===== src/rtl/fsm_latch_arbiter_pkg.sv =====
// Shared constants for the latch arbiter: latch FSM command codes and controller state encoding.
package fsm_latch_arbiter_pkg;

  localparam logic [2:0] CODE_IDLE = 3'b000;
  localparam logic [2:0] CODE_SET  = 3'b011;
  localparam logic [2:0] CODE_CLR  = 3'b100;

  localparam logic [1:0] ST_IDLE  = 2'd0;
  localparam logic [1:0] ST_ISSUE = 2'd1;
  localparam logic [1:0] ST_CHECK = 2'd2;
  localparam logic [1:0] ST_DONE  = 2'd3;

  function automatic logic [2:0] op_code(input logic op);
    return op ? CODE_SET : CODE_CLR;
  endfunction

endpackage


===== src/rtl/fsm_latch_arbiter_rr_arbiter.sv =====
// Combinational round-robin pick: first set request at or above ptr, wrapping to 0.
module fsm_latch_arbiter_rr_arbiter #(
  parameter int N_REQ = 4
) (
  input  logic [N_REQ-1:0]         req,
  input  logic [$clog2(N_REQ)-1:0] ptr,
  output logic [N_REQ-1:0]         pick,
  output logic                     valid
);

  localparam int PTR_W = $clog2(N_REQ);

  function automatic logic [PTR_W-1:0] rot_idx(input logic [PTR_W-1:0] base, input int off);
    int s;
    s = int'(base) + off;
    if (s >= N_REQ) s = s - N_REQ;
    return PTR_W'(s);
  endfunction

  always_comb begin
    pick  = '0;
    valid = 1'b0;
    for (int i = 0; i < N_REQ; i++) begin
      if (!valid && req[rot_idx(ptr, i)]) begin
        pick[rot_idx(ptr, i)] = 1'b1;
        valid = 1'b1;
      end
    end
  end

endmodule


===== src/rtl/fsm_latch_arbiter.sv =====
// Round-robin arbiter sharing one set/clear latch FSM; drives codes, verifies latch_out, then grants.
// Optional macro FSM_LATCH_SKIP_REDUNDANT_EN: skip ISSUE/CHECK when the latch already holds the requested value.
module fsm_latch_arbiter
  import fsm_latch_arbiter_pkg::*;
#(
  parameter int N_REQ       = 4,
  parameter int HOLD_CYCLES = 1,
  parameter int TIMEOUT     = 8
) (
  input  logic             clock,
  input  logic             reset,
  input  logic [N_REQ-1:0] req,
  input  logic [N_REQ-1:0] req_set,
  output logic [2:0]       code_out,
  input  logic             latch_out,
  output logic [N_REQ-1:0] gnt,
  output logic             err,
  output logic             busy
);

  localparam int PTR_W  = $clog2(N_REQ);
  localparam int HOLD_W = $clog2(HOLD_CYCLES + 1);
  localparam int TMO_W  = $clog2(TIMEOUT + 1);

  logic [1:0]       state_q, state_d;
  logic [PTR_W-1:0] ptr_q, ptr_d;
  logic [PTR_W-1:0] win_q, win_d;
  logic             op_q, op_d;
  logic [HOLD_W-1:0] hold_q, hold_d;
  logic [TMO_W-1:0] tmo_q, tmo_d;
  logic [2:0]       code_q, code_d;
  logic [N_REQ-1:0] gnt_q, gnt_d;
  logic             err_q, err_d;

  logic [N_REQ-1:0] pick;
  logic             pick_vld;
  logic [PTR_W-1:0] pick_idx;

  fsm_latch_arbiter_rr_arbiter #(.N_REQ(N_REQ)) u_rr (
    .req   (req),
    .ptr   (ptr_q),
    .pick  (pick),
    .valid (pick_vld)
  );

  always_comb begin
    pick_idx = '0;
    for (int i = 0; i < N_REQ; i++) begin
      if (pick[i]) pick_idx = PTR_W'(i);
    end
  end

  always_comb begin
    state_d = state_q;
    ptr_d   = ptr_q;
    win_d   = win_q;
    op_d    = op_q;
    hold_d  = hold_q;
    tmo_d   = tmo_q;
    code_d  = CODE_IDLE;
    gnt_d   = '0;
    err_d   = 1'b0;
    case (state_q)
      ST_IDLE: begin
        if (pick_vld) begin
          win_d = pick_idx;
          op_d  = req_set[pick_idx];
`ifdef FSM_LATCH_SKIP_REDUNDANT_EN
          if (latch_out == req_set[pick_idx]) begin
            state_d = ST_DONE;
            gnt_d   = pick;
          end else begin
            state_d = ST_ISSUE;
            code_d  = op_code(req_set[pick_idx]);
            hold_d  = HOLD_W'(1);
          end
`else
          state_d = ST_ISSUE;
          code_d  = op_code(req_set[pick_idx]);
          hold_d  = HOLD_W'(1);
`endif
        end
      end
      ST_ISSUE: begin
        // hold_q counts code cycles already on the bus, including the one now showing
        if (hold_q == HOLD_W'(HOLD_CYCLES)) begin
          state_d = ST_CHECK;
          tmo_d   = '0;
        end else begin
          hold_d = hold_q + HOLD_W'(1);
          code_d = op_code(op_q);
        end
      end
      ST_CHECK: begin
        if (latch_out == op_q) begin
          state_d      = ST_DONE;
          gnt_d[win_q] = 1'b1;
        end else if (tmo_q == TMO_W'(TIMEOUT - 1)) begin
          state_d      = ST_DONE;
          gnt_d[win_q] = 1'b1;
          err_d        = 1'b1;
        end else begin
          tmo_d = tmo_q + TMO_W'(1);
        end
      end
      ST_DONE: begin
        state_d = ST_IDLE;
        ptr_d   = (win_q == PTR_W'(N_REQ - 1)) ? '0 : win_q + PTR_W'(1);
      end
      default: state_d = ST_IDLE;
    endcase
  end

  always_ff @(posedge clock) begin
    if (reset) begin
      state_q <= ST_IDLE;
      ptr_q   <= '0;
      hold_q  <= '0;
      tmo_q   <= '0;
      code_q  <= CODE_IDLE;
      gnt_q   <= '0;
      err_q   <= 1'b0;
    end else begin
      state_q <= state_d;
      ptr_q   <= ptr_d;
      hold_q  <= hold_d;
      tmo_q   <= tmo_d;
      code_q  <= code_d;
      gnt_q   <= gnt_d;
      err_q   <= err_d;
    end
    win_q <= win_d;
    op_q  <= op_d;
  end

  assign code_out = code_q;
  assign gnt      = gnt_q;
  assign err      = err_q;
  assign busy     = (state_q != ST_IDLE);

endmodule


===== config.mk =====
export PLATFORM = asap7
export DESIGN_NAME = fsm_latch_arbiter
export DESIGN_NICKNAME = d
export VERILOG_FILES = /design/src/rtl/fsm_latch_arbiter_pkg.sv /design/src/rtl/fsm_latch_arbiter_rr_arbiter.sv /design/src/rtl/fsm_latch_arbiter.sv
export SDC_FILE = /design/constraint.sdc
export NUM_CORES = 1
export LEC_CHECK = 0
export BUFFER_PORTS_ARGS = -buffer_cell BUFx2_ASAP7_75t_R
export CORE_ASPECT_RATIO = 1.25
export CORE_MARGIN = 2.5
export CORE_UTILIZATION = 25
export CORNER = TC
export CTS_CLUSTER_SIZE = 30
export DETAILED_ROUTE_END_ITERATION = 10
export PLACE_DENSITY = 0.5
export SLEW_MARGIN = 0
export SYNTH_ARGS = -nofsm -noshare
export SYNTH_HDL_FRONTEND = slang
export SYNTH_SLANG_ARGS = --single-unit

===== constraint.sdc =====
# times in ps, capacitances in fF
create_clock -name clock -period 230 [get_ports clock]
set_input_delay 23 -clock clock [delete_from_list [all_inputs] [get_ports clock]]
set_output_delay 23 -clock clock [all_outputs]
set_load 2 [all_outputs]

Word-level counts from Yosys, hierarchy flattened:

Index checks and enable logic that the tools add are counted.

* equal/unequal tests: 11
* magnitude comparators: 19
* bitwise gates (word level): 4
* $add $sub $neg: 10
* muxes and demuxes: 60
* reductions and logical operators: 21

Operator list (number)
* 4-bit 2-to-1 mux: 9
* 2-bit by 3-bit less-than comparator with 1-bit output (second input constant): 10
* 2-bit 2-to-1 mux: 15
* 1-bit 2-to-1 mux: 18
* 3-bit 2-to-1 mux: 4
* 4-bit OR: 3
* 1-bit binary-select mux with 2-bit select: 5
* 1-bit demux with 2-bit select: 5
* 2-bit by 1-bit >= comparator with 1-bit output (second input constant): 5
* 3-bit >= comparator (second input constant): 3
* 1-bit logical AND: 8
* 2-bit != test (second input constant): 4
* 2-bit one-hot mux with 4 select lines: 1
* 4-bit one-hot mux with 2 select lines: 1
* 2-bit by 1-bit subtractor with 2-bit output (second input constant): 4
* 2-bit by 2-bit adder with 3-bit output (second input constant): 2
* 2-bit == test (second input constant): 3
* 3-bit one-hot mux with 2 select lines: 1
* 2-bit nonzero test: 3
* 4-bit by 1-bit adder with 4-bit output (second input constant): 1
* 4-bit by 3-bit == test with 1-bit output (second input constant): 1
* 2-bit AND reduction: 2
* 4-bit AND reduction: 1
* 2-bit by 1-bit adder with 3-bit output (second input constant): 1
* other kinds (13): 15

* logic and storage cells: 134
* bits in registers: 20

Logic depth before layout (Yosys ltp):

Gate-level depths: netlist of run 1.

* depth in word-level cells: 28
* gate-level depth with buffers: 6

By module:

Synthesis of run 1 repeated with hierarchy kept, for this count alone.

* cell total of the unflattened synthesis: 123
* area, all modules: 15.251 sq um

By module, submodules not included
* fsm_latch_arbiter: times used 1, area an instance 12.612 sq um, cells each 102
* fsm_latch_arbiter_rr_arbiter: times used 1, area an instance 2.639 sq um, cells each 21

Worst setup path before layout of run 1:

No wires, ideal clock.

* path type: reg-to-reg
* start point: register tmo_q[0]
* end point: register tmo_q[1]
* clock period less this slack: 247.3 ps
* arrival time: 226.6 ps
* stages on the path, launching flop included: 6
* library setup time: 20.7 ps
* path slack: -17.3 ps
* buffers on the path: 0
* cell sequence: DFFHQNx1 > OR3x1 > OA21x2 > AO21x1 > NAND3x1 > AND4x1

* longest elaborated chain between the ends: 4
* elaborated cells between the ends (all ways): 7
* classes of those cells: 1 x add/sub; 2 x eq/ne; 3 x mux; 1 x reduce/logical

RTL lines
* from (decl): line fsm_latch_arbiter.sv:30 `logic [TMO_W-1:0] tmo_q, tmo_d;`
* from (signal assigned): line fsm_latch_arbiter.sv:127 `tmo_q <= tmo_d;`
* 4-bit by 1-bit adder with 4-bit output: line fsm_latch_arbiter.sv:103 `tmo_d = tmo_q + TMO_W'(1);`
* 4-bit 2-to-1 mux: line fsm_latch_arbiter.sv:98 `end else if (tmo_q == TMO_W'(TIMEOUT - 1)) begin`
* 4-bit 2-to-1 mux: line fsm_latch_arbiter.sv:95 `if (latch_out == op_q) begin`
* 4-bit one-hot mux with 2 select lines: line fsm_latch_arbiter.sv:63 `case (state_q)`

Parallel ways exist; a longest one is shown, timed or not. The select of a mux whose other input is x is not followed.
A chain may end at the register's enable or synchronous reset.

Final worst setup path of run 1:

* start point: register ptr_q[1]
* end point: register op_q

* longest elaborated chain between the ends: 19
* elaborated cells between the ends (all ways): 70
* classes of those cells: 7 x add/sub; 12 x order compare; 37 x mux; 3 x bitwise; 11 x reduce/logical

RTL lines
* from (decl): line fsm_latch_arbiter.sv:26 `logic [PTR_W-1:0] ptr_q, ptr_d;`
* from (signal assigned): line fsm_latch_arbiter.sv:125 `ptr_q <= ptr_d;`
* 2-bit by 1-bit adder with 3-bit output, or another cell as far along: line fsm_latch_arbiter_rr_arbiter.sv:15 `s = int'(base) + off;`
* 3-bit >= comparator, or another cell as far along: line fsm_latch_arbiter_rr_arbiter.sv:16 `if (s >= N_REQ) s = s - N_REQ;`
* 2-bit 2-to-1 mux, or another cell as far along: line fsm_latch_arbiter_rr_arbiter.sv:16
* 2-bit 2-to-1 mux, or another cell as far along: line fsm_latch_arbiter_rr_arbiter.sv:24 `if (!valid && req[rot_idx(ptr, i)]) begin`
* 2-bit by 3-bit less-than comparator with 1-bit output (not written as such), or another cell as far along: line fsm_latch_arbiter_rr_arbiter.sv:25 `pick[rot_idx(ptr, i)] = 1'b1;`
* 1-bit logical AND (not written as such), or another cell as far along: line fsm_latch_arbiter_rr_arbiter.sv:25
* 1-bit 2-to-1 mux (not written as such), or another cell as far along: line fsm_latch_arbiter_rr_arbiter.sv:25
* 1-bit demux with 2-bit select, or another cell as far along: line fsm_latch_arbiter_rr_arbiter.sv:25
* (+2 left out)
* 4-bit OR (no line) or 1-bit 2-to-1 mux (tied branches)
* 4-bit 2-to-1 mux or 1-bit zero test (tied branches): line fsm_latch_arbiter_rr_arbiter.sv:24
* 4-bit OR (no line) or 1-bit logical AND (tied branches)
* 4-bit 2-to-1 mux: line fsm_latch_arbiter_rr_arbiter.sv:24
* 1-bit 2-to-1 mux: line fsm_latch_arbiter.sv:49 `if (pick[i]) pick_idx = PTR_W'(i);`
* 2-bit 2-to-1 mux (2 in series): line fsm_latch_arbiter.sv:49
* 1-bit binary-select mux with 2-bit select: line fsm_latch_arbiter.sv:67 `op_d = req_set[pick_idx];`
* 1-bit 2-to-1 mux (not written as such): line fsm_latch_arbiter.sv:67
* to (signal assigned): line fsm_latch_arbiter.sv:133 `op_q <= op_d;`
* to (decl): line fsm_latch_arbiter.sv:28 `logic op_q, op_d;`

Parallel ways exist; a longest one is shown, timed or not. The select of a mux whose other input is x is not followed.

==> results.toml, run 1 <==
[synth]
synth_top_cells_by_area = "DFFHQNx1 35%, INVx1 7.3%, OA211x2 6.0%, OA21x2 4.6%, AND3x1 3.9%"
synth_fp_nets = 141
yosysTopAreaCell = "DFFHQNx1"
syn_area_um2 = 15.7
synth_top_area_share_pct = 35.3
syn_area_per_cell_um2 = 0.121
ys_types = 27
ys_warn_count = 1
ys_seq_elements = 19
synthCells = 130
seq_area_frac_synth_pct = 35.3

[global_routing]
overflow = 0
grt.busiest_layer = "M2"
grt_pass1_wl_um = 534
grt_pass1_vias = 1166
grt_start_max_net_pins = 12
use_m2_pct = 4.74
m4_usage_pct = 1.15
grt_usage_pct = 2.39
use_m3_pct = 4.72

[timing]
slew-limit-headroom_pct = 81.1
finalSetupViolCount = 2
fin_crit_ps = 237
worst_slack_ps = -7.36
max_freq_mhz = 4210
grt_setup_unrepaired = "true"
slew_viol_final = 0
tns_ps = -12.8
hold_viol = 0
min_period_over_period_pct = 103
tightest_slew_ps = 60.4
skew_ps = 4.27

[critical_path]
worst_ep_arrival_time_ps = 285
timing.rr.start = "ptr_q[1]"
slowest_stage = "DFFHQNx1"
cp_max_fo = 5
path_cells = "AND2x4 > AO21x2 > AO221x1 > OR4x1 > OA211x2"
critPathRequiredTime_ps = 278
startpoint = "ptr_q[1]"
crit_path_end_kind = "flop"
max_stage_delay_ps = 71
crit_path_start_kind = "flop"
worstSetupPathType = "flop to flop"

[finish]
n_antenna_cell = 0
fin_util_pct = 33.8
nets = 177
layout_commonest_cell = "INVx1"
layout_common_cells = "26 x INVx1, 23 x BUFx2, 19 x DFFHQNx1"
syn2layout_area_growth_pct = 30.6
layout-drive-gt1-share_pct = 41.2
fillCellCount = 292

[pwr]
power_frac_comb_pct = 31.4
p_sw_uw = 80.7
ir_worst_vdd_mv = 2.52
sequentialPowerShare_pct = 44.4
pwr_density_cell_nw_per_um2 = 13000
leakagePower_uw = 0.0173
switching_share_pct = 30.3
p_clk_share_pct = 24.2
power.internal_uw = 186

[clock_tree]
clk_latency_ps = 47
cts_tree = "done"
cts.path.max_buffers = 2
root_buffer = "BUFx2"
path_clk_slew_ps = 35
cts_max_level = 1
clkSinkCount = 19
cts-buffers-inserted = 3

[floorplanning]
die_area_um2 = 167
die_w_um = 12.1
core-area_um2 = 60.7
io_pins = 20
start_util_pct = 25.8
dieHeight_um = 13.9
fp-row-count = 32

[detailed_routing]
vias = 1214
firstDrtPassIters = 3
ant_nets = 0
routedWlPerCell_um = 1.45
first_iter_violations = 76
drc_errors = 0
vias_per_cell = 5.30
routed_wl_um = 331

[status]
outcome = "finished with violations"
violations = "setup timing"

[place]
port_buffers = 19
dp_slack_ps = -5.16
gp_congestion = 0.497
dp_hpwl_um = 277

[min_path]
min_from = "reset"
min_path_type = "input pin to flop"

[run]
drv_cap = 0
state kept, by name, summed over array words and instances, names as in the netlist:
| name | cells |
|---|---|
| hold_q | 1 |
| err | 1 |
| win_q | 2 |
| code_out | 2 |
| op_q | 1 |
| tmo_q | 4 |
| state_q | 2 |
| ptr_q | 2 |
| gnt | 4 |
power by group through the flow:
| stage | combinational (uW) | clock (uW) | sequential (uW) |
|---|---|---|---|
| global placement | 83.0 | 0 | 122 |
| floorplan | 60.3 | 0 | 120 |
| CTS | 84.4 | 64.8 | 118 |
| finish | 83.7 | 64.5 | 118 |
| global route | 88.0 | 67.0 | 119 |
| detailed placement | 83.4 | 0 | 123 |
critical path: cells and delay by family, from the launching register on:
| kind | cells | cell delay, ps |
|---|---|---|
| simple gates | 2 | 62 |
| flops | 1 | 71 |
| compound gates | 3 | 105 |
layer usage:
| layer | up-vias | part of all wire [%] | wire, um |
|---|---|---|---|
| M7 | - | 0 | 0 |
| M6 | 0 | 0 | 0 |
| M5 | 0 | 1.8 | 6 |
| M4 | 3 | 9.1 | 30 |
| M3 | 34 | 48 | 159 |
| M2 | 654 | 40 | 134 |
| M1 | 523 | - | - |
cell type report:
| type | count | area (um^2) | area share, % |
|---|---|---|---|
| clock buffers | 4 | 0.423 | 2.07 |
| flip-flops and latches | 19 | 5.54 | 27.1 |
| well taps | 64 | 1.87 | 9.12 |
| repair buffers | 36 | 2.92 | 14.2 |
| inverters | 26 | 1.14 | 5.56 |
| multi-input cells | 80 | 8.59 | 42.0 |
synthesized netlist by cell type:
| library cell | number |
|---|---|
| AND2x2 | 5 |
| AND2x4 | 1 |
| AND3x1 | 7 |
| AND4x1 | 5 |
| AND5x1 | 1 |
| AO21x1 | 7 |
| AO21x2 | 1 |
| AO221x1 | 2 |
| AO32x1 | 1 |
| AOI21x1 | 2 |
| AOI221x1 | 3 |
| BUFx2 | 4 |
| BUFx6f | 1 |
| DFFHQNx1 | 19 |
| INVx1 | 26 |
| NAND2x1 | 6 |
| NAND3x1 | 2 |
| NOR2x1 | 4 |
| OA211x2 | 8 |
| OA21x2 | 7 |
| OAI21x1 | 3 |
| OR2x2 | 2 |
| OR3x1 | 4 |
| OR4x1 | 6 |
| OR5x1 | 1 |
| XNOR2x2 | 1 |
| XOR2x2 | 1 |
cells by family (layout without fill, tap and decap cells):
family,after synthesis,count (layout),synth area share [%]
and+or+nand+nor,44,44,27.3
AOI/OAI and AO/OA,34,34,25.3
buffers and inverters,31,66,10.0
DFF,19,19,35.3
xor gates and xnor gates,2,2,2.05
metrics by stage:
stage	total power (uW)	area (um^2)	instances	hold WS, ps
2_1_floorplan	180	15.7	130	21.1
3_3_place_gp	205	19.8	222	47.4
3_5_place_dp	206	19.8	222	48.6
4_1_cts	267	20.4	228	7.41
5_1_grt	274	20.5	229	6.20
6_report	266	20.5	229	7.12
path summary, 6_finish.rpt:
path         endpoint  slack [ps]  depth (start not counted)
max              op_q          -7                          5
max reg2reg      op_q          -7                          5
min reg2reg       err          58                          1
min          tmo_q[2]           7                          3
what timing repair did:
action	4_1_cts	5_1_grt
setup buffers	1	1
setup endpoints to repair	3	4
resized for setup	0	1
gates cloned	0	0
endpoints found under the hold margin	1	0
hold buffers	1	0
No activity file was read; power rests on OpenSTA's default activity.
==> run 2, diff against run 1 <==
--- a/config.mk
+++ b/config.mk
@@ -5,14 +5,15 @@
 export SDC_FILE = /design/constraint.sdc
 export NUM_CORES = 1
 export LEC_CHECK = 0
-export BUFFER_PORTS_ARGS = -buffer_cell BUFx2_ASAP7_75t_R
+export BUFFER_PORTS_ARGS = -buffer_cell BUFx4_ASAP7_75t_R
 export CORE_ASPECT_RATIO = 1.25
 export CORE_MARGIN = 2.5
-export CORE_UTILIZATION = 25
+export CORE_UTILIZATION = 50
 export CORNER = TC
 export CTS_CLUSTER_SIZE = 30
 export DETAILED_ROUTE_END_ITERATION = 10
-export PLACE_DENSITY = 0.5
+export PLACE_DENSITY = 0.81
+export SETUP_SLACK_MARGIN = 40.0
 export SLEW_MARGIN = 0
 export SYNTH_ARGS = -nofsm -noshare
 export SYNTH_HDL_FRONTEND = slang
==> run 2 against run 1 <==
Compared with the run above:
- the run still ends with setup timing unresolved
- largest power group unchanged
- critical endpoint unchanged
- clock skew fell by 0.38 ps
- non-clock buffer count up 6
- worst hold slack better by 3.3 ps
- largest cell class unchanged
- clock-buffer cell count is the same
- via count is 5.1% higher
- wire length rose by 4.2%
- sequential power about the same
- cell count decreased by 6.1%
- total power up 7.6%
- die area down 33%
==> results.toml, run 2 (synthesis results as in run 1) <==
[status]
outcome = "finished with violations"
violations = "setup timing"

[finish]
final_cell_area_um2 = 21.5
nets = 183
n_antenna_cell = 0
syn2layout_area_growth_pct = 37.4
layout_commonest_cell = "INVx1"
layout-drive-gt1-share_pct = 45.0
fin_cells = 215
layout_common_cells = "25 x INVx1, 19 x DFFHQNx1, 18 x BUFx4"

[global_routing]
grt_pass1_vias = 1263
grt_start_max_net_pins = 12
overflow = 0
grt_usage_pct = 3.61
grt_pass1_wl_um = 533

[timing]
skew_ps = 3.88
worst_slack_ps = -5.85
grt_setup_unrepaired = "true"
fin_crit_ps = 236
min_period_over_period_pct = 103
hold_viol = 0
slew-limit-headroom_pct = 81.3
tightest_slew_ps = 59.9
max_freq_mhz = 4240
slew_viol_final = 0
finalSetupViolCount = 3

[detailed_routing]
firstDrtPassIters = 3
drc_errors = 0
dr_wl_m3_um = 190
ant_nets = 0
routedWlPerCell_um = 1.60
first_iter_violations = 30
vias_per_cell = 5.93
routed_wl_um = 345
wl_m2_um = 111
vias = 1276
wl_m4_um = 30

[place]
dp.cells = 201
dp_hpwl_um = 268
port_buffers = 19
dpl-instance-area_um2 = 19.7
gp_congestion = 0.542

[min_path]
min_path_type = "input pin to flop"
min_from = "reset"

[clock_tree]
clk_latency_ps = 47
path_clk_slew_ps = 33
root_buffer = "BUFx2"
cts-buffers-inserted = 3
clkSinkCount = 19
cts_tree = "done"
cts_max_level = 1
cts.path.max_buffers = 2

[critical_path]
rrSetupSlack_ps = -6
timing.rr.start = "ptr_q[1]"
cp_max_fo = 5
crit_path_start_kind = "flop"
worst_ep_arrival_time_ps = 280
worstSetupPathType = "flop to flop"
startpoint = "ptr_q[1]"
critPathRequiredTime_ps = 275
crit_path_end_kind = "flop"

[run]
drv_cap = 0

[floorplanning]
dieHeight_um = 11.3
core-area_um2 = 29.5
start_util_pct = 53.1
fp-row-count = 22
io_pins = 20
die_area_um2 = 113
die_w_um = 10.0

[pwr]
pwr_density_cell_nw_per_um2 = 13300
ir_worst_vdd_mv = 8.01
leakagePower_uw = 0.0205
[run 2: cell count changes in the layout (fill, tap and decap cells not counted), moves of 2 or more]
| cell | change |
|---|---|
| NAND2x1 | -2 |
| BUFx6f | +5 |
| NAND2x2 | +2 |
| BUFx4 | +18 |
| BUFx2 | -19 |
[run 2: cell type report]
class                           count  area [um^2]
Clock buffer                        4        0.423
Fill cell                         158         7.98
Inverter                           26         1.15
Multi-Input combinational cell     80         8.84
Sequential cell                    19         5.54
Tap cell                           44         1.28
Timing Repair Buffer               42         4.30
[run 2: worst paths after layout]
check / endpoint / cells after the start
setup / recovery: op_q / 5
hold / removal: tmo_q[2] / 3
setup reg to reg: op_q / 5
hold reg to reg: tmo_q[2] / 1
[run 2: critical path: stages (launching register included)]
cell and delay [ps]:
DFFHQNx1 66, AND2x4 26, AO21x2 31, AO221x1 38
OR4x1 35, OA211x2 38
[run 2: power by group]
group | switching [uW] | internal (uW)
sequential | 7.98 | 110
combinational | 46.1 | 60.8
clock | 30.4 | 31.6
[run 2: metal layers]
| layer | GRT usage, % | vias to the layer above | part of all wire, % |
|---|---|---|---|
| M1 | - | 535 | - |
| M2 | 6.21 | 676 | 32 |
| M3 | 8.13 | 51 | 55 |
| M4 | 1.76 | 14 | 8.7 |
| M5 | 1.21 | 0 | 3.5 |
| M6 | 0 | 0 | 0 |
| M7 | 0 | - | 0 |
[run 2: what timing repair did]
item | 4_1_cts | 5_1_grt
cloned | 0 | 0
pin swaps | 9 | 13
hold buffers | 1 | 0
resized for setup | 6 | 5
setup buffers | 7 | 2
endpoints found under the hold margin | 1 | 0
endpoints found under the setup margin | 14 | 17
[run 2: through the flow]
step	TNS [ps]	power [uW]	setup slack, ps	hold WS, ps	utilization, %
after floorplan	-5.89	180	-3.91	21.1	-
after global placement	0	206	2.82	49.3	66.7
after detailed placement	-0.209	207	-0.209	50.3	66.7
after CTS	-5.30	280	-3.84	10.4	71.4
after global routing	-19.4	296	-8.36	8.29	73.0
final	-10.8	287	-5.85	10.4	73.0
